### src/rtl/result_pipe.sv
// Result staging pipe behind the SPU execute stage: DEPTH-stage shift pipe
// with RA/RB/RC forwarding and RAW stall detect; RESULT_FWD_EN enables the forward mux.
module result_pipe #(
   parameter int DEPTH  = 8,
   parameter int ADDR_W = 7,
   parameter int DATA_W = 128
) (
   input  logic                  clk,
   input  logic                  rst_n,
   input  logic                  in_valid,
   input  logic [ADDR_W-1:0]     rt_addr_EX,
   input  logic [DATA_W-1:0]     result_EX,
   input  logic [2:0]            latency_EX,
   input  logic                  flush,
   input  logic [2:0]            q_valid,
   input  logic [3*ADDR_W-1:0]   q_addr,
   output logic [2:0]            fwd_hit,
   output logic [3*DATA_W-1:0]   fwd_data,
   output logic                  fwd_stall,
   output logic                  wb_en,
   output logic [ADDR_W-1:0]     wb_addr,
   output logic [DATA_W-1:0]     wb_data,
   output logic                  pipe_busy
);

   logic [DEPTH-1:0]  st_valid;
   logic [ADDR_W-1:0] st_addr [DEPTH];
   logic [DATA_W-1:0] st_data [DEPTH];

`ifdef RESULT_FWD_EN
   localparam int LMAX = DEPTH - 1;

   logic [2:0]       st_lat [DEPTH];
   logic [2:0]       lat_in;
   logic [DEPTH-1:0] st_done;

   assign lat_in = (int'(latency_EX) > LMAX) ? 3'(LMAX) : latency_EX;

   always_ff @(posedge clk or negedge rst_n) begin
      if (!rst_n) begin
         for (int k = 0; k < DEPTH; k++) st_lat[k] <= '0;
      end else begin
         st_lat[0] <= lat_in;
         for (int k = 1; k < DEPTH; k++) st_lat[k] <= st_lat[k-1];
      end
   end

   always_comb begin
      st_done = '0;
      for (int k = 0; k < DEPTH; k++)
         st_done[k] = st_valid[k] && (int'(st_lat[k]) <= k);
   end

   // Scan oldest to youngest so the youngest match overwrites.
   always_comb begin
      logic             found;
      logic             done;
      logic [DATA_W-1:0] data;
      fwd_hit   = '0;
      fwd_data  = '0;
      fwd_stall = 1'b0;
      for (int q = 0; q < 3; q++) begin
         found = 1'b0;
         done  = 1'b0;
         data  = '0;
         for (int k = DEPTH-1; k >= 0; k--) begin
            if (st_valid[k] &&
                st_addr[k] == q_addr[q*ADDR_W +: ADDR_W]) begin
               found = 1'b1;
               done  = st_done[k];
               data  = st_data[k];
            end
         end
         if (q_valid[q]) begin
            fwd_hit[q] = found && done;
            if (found && done)
               fwd_data[q*DATA_W +: DATA_W] = data;
            fwd_stall = fwd_stall | (found && !done);
         end
      end
   end
`else
   logic unused_lat;
   assign unused_lat = ^latency_EX;
   assign fwd_hit    = '0;
   assign fwd_data   = '0;

   // Without forwarding, any in-flight producer blocks until writeback.
   always_comb begin
      fwd_stall = 1'b0;
      for (int q = 0; q < 3; q++) begin
         for (int k = 0; k < DEPTH; k++) begin
            if (q_valid[q] && st_valid[k] &&
                st_addr[k] == q_addr[q*ADDR_W +: ADDR_W])
               fwd_stall = 1'b1;
         end
      end
   end
`endif

   always_ff @(posedge clk or negedge rst_n) begin
      if (!rst_n) begin
         st_valid <= '0;
         for (int k = 0; k < DEPTH; k++) begin
            st_addr[k] <= '0;
            st_data[k] <= '0;
         end
      end else begin
         st_valid   <= flush ? '0 : {st_valid[DEPTH-2:0], in_valid};
         st_addr[0] <= rt_addr_EX;
         st_data[0] <= result_EX;
         for (int k = 1; k < DEPTH; k++) begin
            st_addr[k] <= st_addr[k-1];
            st_data[k] <= st_data[k-1];
         end
      end
   end

   assign wb_en     = st_valid[DEPTH-1];
   assign wb_addr   = wb_en ? st_addr[DEPTH-1] : '0;
   assign wb_data   = wb_en ? st_data[DEPTH-1] : '0;
   assign pipe_busy = |st_valid;

endmodule

### config.mk
export PLATFORM = ihp-sg13g2
export DESIGN_NAME = result_pipe
export DESIGN_NICKNAME = d
export VERILOG_FILES = /design/src/rtl/result_pipe.sv
export SDC_FILE = /design/constraint.sdc
export NUM_CORES = 1
export LEC_CHECK = 0
export ABC_AREA = 1
export BUFFER_PORTS_ARGS = -buffer_cell sg13g2_buf_2
export CORE_ASPECT_RATIO = 0.6
export CORE_MARGIN = 20
export CORE_UTILIZATION = 50
export CTS_BUF_LIST = sg13g2_buf_8
export DETAILED_ROUTE_END_ITERATION = 10
export PLACE_DENSITY = 0.79
export SLEW_MARGIN = 25
export SYNTH_ARGS = -nofsm -noshare
export SYNTH_HDL_FRONTEND = slang
export SYNTH_SLANG_ARGS = --single-unit
### constraint.sdc
create_clock -name clk -period 0.8 [get_ports clk]
set_input_delay 0.16 -clock clk [delete_from_list [all_inputs] [get_ports clk]]
set_output_delay 0.16 -clock clk [all_outputs]
set_load 0.02 [all_outputs]
# [Word level (Yosys, flattened, before mapping)]
# Cells that the tools add are included.
[totals] regBits=1088 latch_bits=0 ram_bits=0 rom_bits=0 in_bits=166 out_inout_bits=525 word_cells=117 memories=0
[classes] addsub=0 mul=0 div=0 n_lt_le_gt_ge=0 eq_ne=24 n_shift=0 mux=27 bitwise=0 reduce_logical=49
[ops] cell="7-bit equality test" n=24
[ops] cell="128-bit 2-to-1 mux" n=1
[ops] cell="1-bit logical AND" n=48
[ops] cell="1-bit 2-to-1 mux" n=24
[ops] cell="8-bit 2-to-1 mux" n=1
[ops] cell="8-bit OR reduction" n=1
[ops] cell="7-bit 2-to-1 mux" n=1

# [Depth between registers and ports, before layout]
# Gate-level depths: netlist (run 1).
[depth] ltp_word=26 ltp_mapped=12 ltp_nobuf=11

# [Worst setup path before layout (run 1)]
# No wires, ideal clock.
[synth_path] path_type="flip-flop to output port" from="reg st_valid[7]" to="out fwd_stall" t_arrival_ns=0.788 t_required_ns=0.640 path_slack_ns=-0.148 path_stages_with_launch=11 path_buffers=1 path_cell_list="dfrbpq_1 > buf_8 > nand2_2 > nand2b_1 > nor2_1 > nand2_1 > nor3_2 > nor2b_2 > nand2_2 > nor2_2 > nand2_2"
[synth_via] elab_chain_cells=19 elab_cells_between_ends=23 classes_between="17 x mux; 6 x reduce/logical"
[synth_rtl] element="from (decl)" line="26" source="logic [DEPTH-1:0] st_valid;"
[synth_rtl] element="from (signal assigned)" line="109" source="st_valid <= flush ? '0 : {st_valid[DEPTH-2:0], in_valid};"
[synth_rtl] element="1-bit logical AND (2 in a row)" line="93" source="if (q_valid[q] && st_valid[k] &&"
[synth_rtl] element="1-bit 2-to-1 mux (16 in a row)" line="93"
[synth_rtl] element="1-bit 2-to-1 mux (*)" line="93"
[synth_rtl] element="to (decl)" line="19" source="output logic fwd_stall,"
# Every way passes the cells marked *; elsewhere a longest branch is shown, timed or not.

# [Final worst setup path (run 1)]
[layout_path] from="reg st_addr[50] (netlist name)" to="out fwd_stall"
[layout_via] elab_chain_cells=26 elab_cells_between_ends=30 classes_between="3 x eq/ne; 24 x mux; 3 x reduce/logical"
[layout_rtl] element="from (decl)" line="27" source="logic [ADDR_W-1:0] st_addr [DEPTH];"
[layout_rtl] element="from (signal, indexed assignment)" line="113" source="st_addr[k] <= st_addr[k-1];"
[layout_rtl] element="7-bit equality test" line="94" source="st_addr[k] == q_addr[q*ADDR_W +: ADDR_W])"
[layout_rtl] element="1-bit logical AND" line="93"
[layout_rtl] element="1-bit 2-to-1 mux (16 in a row)" line="93"
[layout_rtl] element="1-bit 2-to-1 mux (*) (8 in a row)" line="93"
# Marks and branches as above.

==> impl_metrics.toml, run 1 <==
[place]
portBuffers = 300
gp_congestion = 0.546
dp_cells = 3002
dp_hpwl_mm = 74.7

[routing]
wl_metal3_mm = 42.2
dr.pass1.iters = 5
drcViolationCount = 0
drt-metal2-wl_mm = 72.0
drt_iter0_drc = 858
num_vias = 17400
avgRoutedWirePerCell_um = 34.4
finalWirelength_mm = 116
metal4_wirelength_mm = 1.53
avgViaCountPerCell = 5.17
antenna_left = 0

[run]
max_cap_viol_count = 0

[synth]
avgSynthCellArea_um2 = 27.2
synthMuxAreaShare = 0
synth_comb_area_leader = "buffers and inverters"
synthTopCellsByArea = "dfrbpq_1, buf_1, nand2_1, nor2_2, buf_16"
synth.distinct_cells = 29
synth_compound_area_frac = 0.00449
yosysSeqAreaShare = 0.820
yosysTopAreaCell = "dfrbpq_1"
yosys.area_share.simple = 0.0770
synthCells = 2390
synth_xor_area_frac = 0.0150
yosysTopAreaCellShare = 0.820
ys_warn_count = 1
synth-seq-cells = 1088
netlist_area_um2 = 65000

[cells_and_area]
drive_gt1_frac = 0.382
final_cell_count_no_fill = 3371
multi_input_area_um2 = 6810
fill_cells = 5082
diodes = 0
final_core_util = 0.649
regArea_um2 = 53400
final_nets = 3528
area_growth_syn_to_layout_pct = 28.1

[setup_path]
cpMaxStageDelayCell = "dfrbpq_2"
cp_max_fo = 4
crit_type = "register to output pin"
critPathMaxStageDelay_ns = 0.21
crit_path_end_kind = "output pin"
cp_data_arrival_time_ns = 1.43
worstPathCellList = "inv_1 > nor2_1 > nor3_2 > nand2_1 > nor3_2 > nor2_2 > nand2_2 > nor2_2 > nand2_2 > buf_8"
crit_required_ns = 0.64
startpoint_type = "register"

[floorplanning]
die_h_um = 319
ios = 691
nWellTaps = 0
rows = 73
start_util = 0.507
die_x_um = 506
dieArea_um2 = 161000
core_area_um2 = 128000

[timing]
slew_viol_final = 0
max_freq_mhz = 630
period_needed_ns = 1.59
relSlewSlack = 0.905
worst_slack_ns = -0.788
rsz0062_at_grt = "true"
fin_skew_ns = 0.0290
final.period_utilization = 1.99
hold_viol_final = 0
setup_viol = 138
fanout_violations = 1
worst-slew-pin-transition_ns = 0.238

[grt]
antenna_found_initial = 1
grtUsageTotal = 0.0873
globalRoute.totalOverflow = 0
grt_pass1_wl_mm = 161
grt_max_degree = 17
grt_pass1_vias = 18400

[cts]
cts_sinks = 1088
numCtsBuffers = 186
cts_tree = "done"
clock_latency_ns = 0.45
cts_root_buf = "buf_8"
clkTransAtPathRegs_ns = 0.04
clock_path_buffers = 4
cts_max_level = 5

[power_and_ir_drop]
p_per_area_nw_per_um2 = 1330
cellLeakagePower_nw = 3740
ir_drop_v = 0.0302

[status]
violations = "fanout limit, setup timing"
status = "finished, violations left"

[min_path]
worst_hold_path_type = "register to register"
[cell usage in the layout, fill, tap and decap left out, types with 63 or more instances in the layout]
cell	instances
inv_2	123
buf_8	440
tielo	387
buf_2	224
buf_1	147
dfrbpq_1	1055
nor2_1	81
dlygate4sd3_1	138
xnor2_1	63
nand2_1	123
nand2_2	207
nor2_2	126
[metal layers]
layer,global-route usage,part of all wire,up-vias
Metal1,-,-,9381
Metal4,0.0000770,0.013,12
Metal5,0,0.00060,-
Metal2,0.239,0.62,7813
Metal3,0.122,0.36,212
[timing repair]
item / in CTS / in global routing
hold buffers: 138 / 0
endpoints found under the setup margin: 177 / 138
endpoints found under the hold margin: 143 / 0
setup buffers: 15 / 28
gates resized for setup: 464 / 128
pin swaps: 11 / 10
[cell usage after synthesis, drive strengths merged]
| library cell | count |
|---|---|
| nor2 | 207 |
| a21oi | 25 |
| nor3 | 4 |
| nor2b | 14 |
| nand2b | 4 |
| buf | 434 |
| xor2 | 4 |
| nor4 | 2 |
| dfrbpq | 1088 |
| nand2 | 330 |
| xnor2 | 63 |
| nand4 | 1 |
| o21ai | 3 |
| inv | 191 |
| nand3 | 17 |
| tielo | 1 |
| a22oi | 2 |
[metrics by stage]
stage	total power [W]	setup slack, ns	setup TNS (ns)	hold WS [ns]	area (um2)
after CTS	0.111	-0.788	-87.85	0.0811	82200
final	0.111	-0.788	-82.80	0.166	83300
after global placement	0.0790	-0.436	-128.31	0.184	71600
after global routing	0.114	-0.883	-102.12	0.0946	83300
after floorplan	0.0773	-0.0999	-0.197	0.184	68000
after detailed placement	0.0791	-0.549	-162.76	0.184	71700
[critical path: cells and delay by family (launching register included)]
kind | cells | cell delay [ns]
AND/OR/NAND/NOR | 8 | 0.63
flip-flops | 1 | 0.21
buffers and inverters | 2 | 0.16
[registers in the layout, indices dropped and copies added (netlist names)]
name / count
st_data: 1024
st_addr: 56
st_valid: 8
[report_power, final]
part | switching, W | internal (W)
combinational | 0.00256 | 0.00178
clock | 0.0136 | 0.0181
sequential | 0.000606 | 0.0744
total | 0.0167 | 0.0943
[cells by family (layout without fill, tap and decap cells)]
| logic type | Yosys count | after routing |
|---|---|---|
| flops | 1088 | 1088 |
| buf+inv | 625 | 1220 |
| simple gates | 579 | 579 |
| xor+xnor | 67 | 67 |
| compound gates | 30 | 30 |
| other cells | 1 | 387 |
[final timing paths]
kind                                        startpoint                      to  slack (ns)  cells past startpoint
worst min register to register  st_data[660]$_DFF_PN0_  st_data[532]$_DFF_PN0_        0.17                      0
worst max register to register   st_valid[3]$_DFF_PN0_   st_valid[4]$_DFF_PN0_        0.23                      2
max in group asynchronous                        rst_n  st_data[954]$_DFF_PN0_        0.11                      6
min in group asynchronous                        rst_n   st_data[13]$_DFF_PN0_        0.20                      3
worst min-delay path            st_data[660]$_DFF_PN0_  st_data[532]$_DFF_PN0_        0.17                      0
worst max-delay path             st_addr[50]$_DFF_PN0_               fwd_stall       -0.79                     10
[area by class of cell]
type                            count  share of cell area
Tie cell                          387              0.0337
Multi-Input combinational cell    676              0.0818
Clock inverter                      1            0.000131
Timing Repair Buffer              832               0.168
Sequential cell                  1088               0.641
Inverter                          191              0.0198
Clock buffer                      196              0.0555
Power figures use the tool's default switching activity.
==> run 2, diff against run 1 <==
SETUP_SLACK_MARGIN = 0.2   (was unset)
==> run 2 against run 1 <==
  * The run still ends with fanout limit, setup timing unresolved
  * Clock power hardly changed
  * Non-clock buffer count up 11
  * First-iteration DRC count is 14% higher
  * Clock skew down 0.0063 ns
==> impl_metrics.toml, run 2 (synthesized netlist as in run 1, its figures left out) <==
[cells_and_area]
biggestRegsByFlops = "st_data x1024, st_addr x56, st_valid x8"
final_cell_count_no_fill = 3378
drive_gt1_frac = 0.381
fill_cells = 5017
mostFrequentLayoutCells = "dfrbpq_1, buf_8, tielo"
largest-register = "st_data"
layout_commonest_cell = "dfrbpq_1"
diodes = 0
area_growth_syn_to_layout_pct = 27.7
largest_reg_flops = 1024
final_nets = 3538
final_core_util = 0.647

[power_and_ir_drop]
pwr-share-seq = 0.675
p_sw_frac = 0.155
p_int_w = 0.0940
cellLeakagePower_nw = 3760
power_frac_comb = 0.040
ir_drop_v = 0.00966
p_switching_w = 0.0173
p_per_area_nw_per_um2 = 1340
clkPwrFrac = 0.286

[timing]
period_needed_ns = 1.60
worst-slew-pin-transition_ns = 0.251
slew_viol_final = 0
hold_viol_final = 0
fin_skew_ns = 0.0226
relSlewSlack = 0.900
hold_slack_ns = 0.138
final.period_utilization = 2.00
setup_viol = 138
max_freq_mhz = 626
fin_tns_setup_ns = -87.59
worst_slack_ns = -0.798
fanout_violations = 1
rsz0062_at_grt = "true"

[routing]
finalWirelength_mm = 126
avgViaCountPerCell = 5.43
drt_iter0_drc = 977
drcViolationCount = 0
antenna_left = 0
dr.pass1.iters = 5
num_vias = 18300
avgRoutedWirePerCell_um = 37.4

[cts]
clock_latency_ns = 0.44
clock_path_buffers = 4
cts_sinks = 1088
cts_max_level = 5
numCtsBuffers = 185
clkTransAtPathRegs_ns = 0.03
cts_root_buf = "buf_8"
cts_tree = "done"

[setup_path]
cp_data_arrival_time_ns = 1.44
crit_required_ns = 0.64
crit_path_end_kind = "output pin"
cp_max_fo = 5
startpoint_type = "register"
crit_type = "register to output pin"

[floorplanning]
rows = 73
nWellTaps = 0
start_util = 0.507
dieArea_um2 = 161000
core_area_um2 = 128000
die_x_um = 506
die_h_um = 319
ios = 691

[place]
dp_cells = 3027
dp_hpwl_mm = 77.9
gp_congestion = 0.553
portBuffers = 300

[status]
violations = "fanout limit, setup timing"
status = "finished, violations left"

[run]
max_cap_viol_count = 0

[grt]
grt_max_degree = 17
globalRoute.totalOverflow = 0
grtUsageTotal = 0.0979
grt_pass1_wl_mm = 179
grt_pass1_vias = 19800
antenna_found_initial = 4

[min_path]
worst_hold_path_type = "input port to async pin"
-- run 2: worst max-delay path: stages, from the launching register on --
cell	delay, ns
dfrbpq_2	0.25
xnor2_1	0.18
nand3_1	0.16
nor3_2	0.13
nor2b_2	0.05
nand2_2	0.05
nor2_2	0.04
nand2_2	0.05
buf_8	0.08
-- run 2: final timing paths --
path	from	to	slack, ns	depth (start not counted)
max	st_addr[0]$_DFF_PN0_	fwd_stall	-0.80	8
min	rst_n	st_data[778]$_DFF_PN0_	0.14	3
max reg2reg	st_valid[6]$_DFF_PN0_	st_valid[7]$_DFF_PN0_	0.22	2
min reg2reg	st_data[357]$_DFF_PN0_	st_data[229]$_DFF_PN0_	0.18	0
max in group asynchronous	rst_n	st_data[311]$_DFF_PN0_	0.17	6
min in group clk	result_EX[95]	st_data[991]$_DFF_PN0_	0.17	2
-- run 2: metrics by stage --
stage | power, W | area (um2) | setup WS, ns
finish | 0.111 | 83100 | -0.798
global route | 0.114 | 83100 | -0.926
CTS | 0.110 | 83000 | -0.815
detailed placement | 0.0792 | 72300 | -0.494
global placement | 0.0790 | 72300 | -0.513
floorplan | 0.0773 | 68600 | -0.0999
-- run 2: area by class of cell --
class | instances | area [um2] | share of cell area
inverter | 191 | 1670 | 0.0201
timing repair buffer | 843 | 13900 | 0.167
tie | 387 | 2810 | 0.0338
sequential | 1088 | 53400 | 0.642
clock buffer | 193 | 4550 | 0.0548
multi-input combinational | 676 | 6810 | 0.0819
-- run 2: repair_timing --
item,CTS,global route
hold buffers,137,0
setup endpoints to repair,177,143
hold endpoints to repair,143,0
setup buffers,19,3
gates resized for setup,407,17
pin swaps,9,3
-- run 2: layer usage --
layer | track usage | routed length (um) | vias to the layer above
Metal4 | 0.00152 | 2190 | 16
Metal5 | 0.000187 | 196 | -
Metal1 | - | - | 9398
Metal3 | 0.135 | 46700 | 268
Metal2 | 0.269 | 77200 | 8656
-- run 2: power groups by stage --
stage,registers (W),logic [W],clock network [W]
global placement,0.0754,0.00362,0
global route,0.0751,0.00472,0.0340
floorplan,0.0752,0.00207,0
detailed placement,0.0755,0.00370,0
finish,0.0751,0.00442,0.0318
CTS,0.0750,0.00421,0.0313
==> run 3, diff against run 2 <==
SETUP_SLACK_MARGIN = 0.5   (was 0.2)
==> run 3 against run 2 <==
  * The flow finishes with violations (hold timing, fanout limit, setup timing)
  * Via count down 0.52%
  * Register-to-register slack about the same
  * Cell count down 0.21%
  * Combinational power up 5.7%
  * Final area up 1.7%
  * Clock skew up 0.0065 ns
  * Fmax up 1.1%
  * Critical endpoint unchanged
  * Largest cell class unchanged
==> impl_metrics.toml, run 3 (synthesized netlist as in run 1, its figures left out) <==
[floorplanning]
ios = 691
die_h_um = 319
core_area_um2 = 128000
die_x_um = 506
nWellTaps = 0
rows = 73
start_util = 0.507
dieArea_um2 = 161000

[place]
place_ws_ns = -0.474
dp_cells = 2989
portBuffers = 300
gp_congestion = 0.556
place_area_um2 = 71900
dp_hpwl_mm = 76.3

[cells_and_area]
fill_cells = 4923
largest_reg_flops = 1024
largest-register = "st_data"
biggestRegsByFlops = "st_data x1024, st_addr x56, st_valid x8"
area_growth_syn_to_layout_pct = 29.9
final_area_um2 = 84500
drive_gt1_frac = 0.417
final_nets = 3526
layout_commonest_cell = "dfrbpq_1"
final_cell_count_no_fill = 3371
final_core_util = 0.658
mostFrequentLayoutCells = "dfrbpq_1, buf_8, tielo"

[min_path]
worstHoldEndpoint = "st_valid[4]$_DFF_PN0_"
worst_hold_path_type = "input port to register"
holdPathStages = 2
hp-start = "flush"

[cts]
cts_sinks = 1088
clkTransAtPathRegs_ns = 0.04
cts_tree = "done"
clock_latency_ns = 0.45
cts_root_buf = "buf_8"
clock_path_buffers = 4
numCtsBuffers = 186
cts_max_level = 5

[power_and_ir_drop]
power_frac_comb = 0.042
p_sw_frac = 0.155
clkPwrFrac = 0.286
pwr-share-seq = 0.672
p_per_area_nw_per_um2 = 1320
p_int_w = 0.0945
cellLeakagePower_nw = 3710
ir_drop_v = 0.0252
p_switching_w = 0.0173

[timing]
max_freq_mhz = 633
rsz0062_at_grt = "true"
hold_slack_ns = -0.0738
worst_slack_ns = -0.781
relSlewSlack = 0.901
period_needed_ns = 1.58
slew_viol_final = 0
worst-slew-pin-transition_ns = 0.247
hold_viol_final = 9
fanout_violations = 1
fin_skew_ns = 0.0291
setup_viol = 138
final.period_utilization = 1.98

[setup_path]
critPathTopFamily = "simple AND/OR/NAND/NOR gates"
r2r-start = "st_valid[6]$_DFF_PN0_"
worstPathCellList = "xnor2_1 > nand3_1 > nor3_2 > nor2b_2 > nand2_2 > nor2_2 > nand2_2 > buf_8"
cp_max_fo = 5
crit_path_end_kind = "output pin"
cpMaxStageDelayCell = "dfrbpq_2"
cp_data_arrival_time_ns = 1.42
ff2ff_setup_slack_ns = 0.23
crit_required_ns = 0.64
critPathMaxStageDelay_ns = 0.25
path_buf_inv = 1
reg2reg_depth = 2
rr_endpoint = "st_valid[7]$_DFF_PN0_"
startpoint_type = "register"
crit_type = "register to output pin"
crit_path_frequent_cell = "nand2_2"

[grt]
grt_pass1_wl_mm = 171
grt_max_degree = 17
grtUsageTotal = 0.0933
globalRoute.totalOverflow = 0
antenna_found_initial = 3
grt_pass1_vias = 19300

[routing]
drt_iter0_drc = 1053
antenna_left = 0
dr.pass1.iters = 5
drcViolationCount = 0
finalWirelength_mm = 126
avgViaCountPerCell = 5.41
avgRoutedWirePerCell_um = 37.3
num_vias = 18200

[run]
max_cap_viol_count = 0

[status]
status = "finished, violations left"
violations = "hold timing, fanout limit, setup timing"
run 3: power groups by stage:
| stage | clock, W | combinational [W] | sequential, W |
|---|---|---|---|
| after CTS | 0.0314 | 0.00421 | 0.0750 |
| final | 0.0320 | 0.00467 | 0.0752 |
| after global routing | 0.0343 | 0.00497 | 0.0752 |
| after global placement | 0 | 0.00353 | 0.0755 |
| after floorplan | 0 | 0.00208 | 0.0753 |
| after detailed placement | 0 | 0.00360 | 0.0755 |
run 3: final cells by class:
cell class	instances	area, um2	share of cell area
Clock inverter	3	23.6	0.000279
Antenna cell	1	5.44	0.0000645
Inverter	191	1660	0.0197
Timing Repair Buffer	830	15000	0.178
Sequential cell	1088	53500	0.634
Clock buffer	195	4600	0.0545
Multi-Input combinational cell	676	6820	0.0808
Tie cell	387	2810	0.0333
run 3: how the worst max path moves through the flow:
stage	startpoint	endpoint	slack, ns	cells after the start
2_1_floorplan	st_valid[7]$_DFF_PN0_	fwd_stall	-0.1	10
3_3_place_gp	q_addr[17]	fwd_stall	-0.47	10
3_5_place_dp	q_addr[17]	fwd_stall	-0.47	10
4_1_cts	st_addr[34]$_DFF_PN0_	fwd_stall	-0.81	10
5_1_grt	st_valid[6]$_DFF_PN0_	fwd_stall	-0.94	11
6_report	st_addr[0]$_DFF_PN0_	fwd_stall	-0.78	8
run 3: per-layer routing:
layer,up-vias,global-route usage,wire (um)
Metal1,9360,-,-
Metal5,-,0.000373,307
Metal3,330,0.132,46500
Metal4,20,0.00308,2790
Metal2,8532,0.250,76100
run 3: stage by stage:
step | TNS, ns | power [W]
3_3_place_gp | -125.79 | 0.0790
2_1_floorplan | -0.748 | 0.0774
4_1_cts | -87.01 | 0.111
5_1_grt | -104.13 | 0.114
6_report | -80.21 | 0.112
3_5_place_dp | -138.64 | 0.0791
run 3: timing repair:
| item | 4_1_cts | 5_1_grt |
|---|---|---|
| gates resized for setup | 447 | 136 |
| setup buffers | 23 | 24 |
| endpoints found under the hold margin | 145 | 11 |
| endpoints found under the setup margin | 1257 | 744 |
| pin swaps | 13 | 1 |
| hold buffers | 135 | 1 |
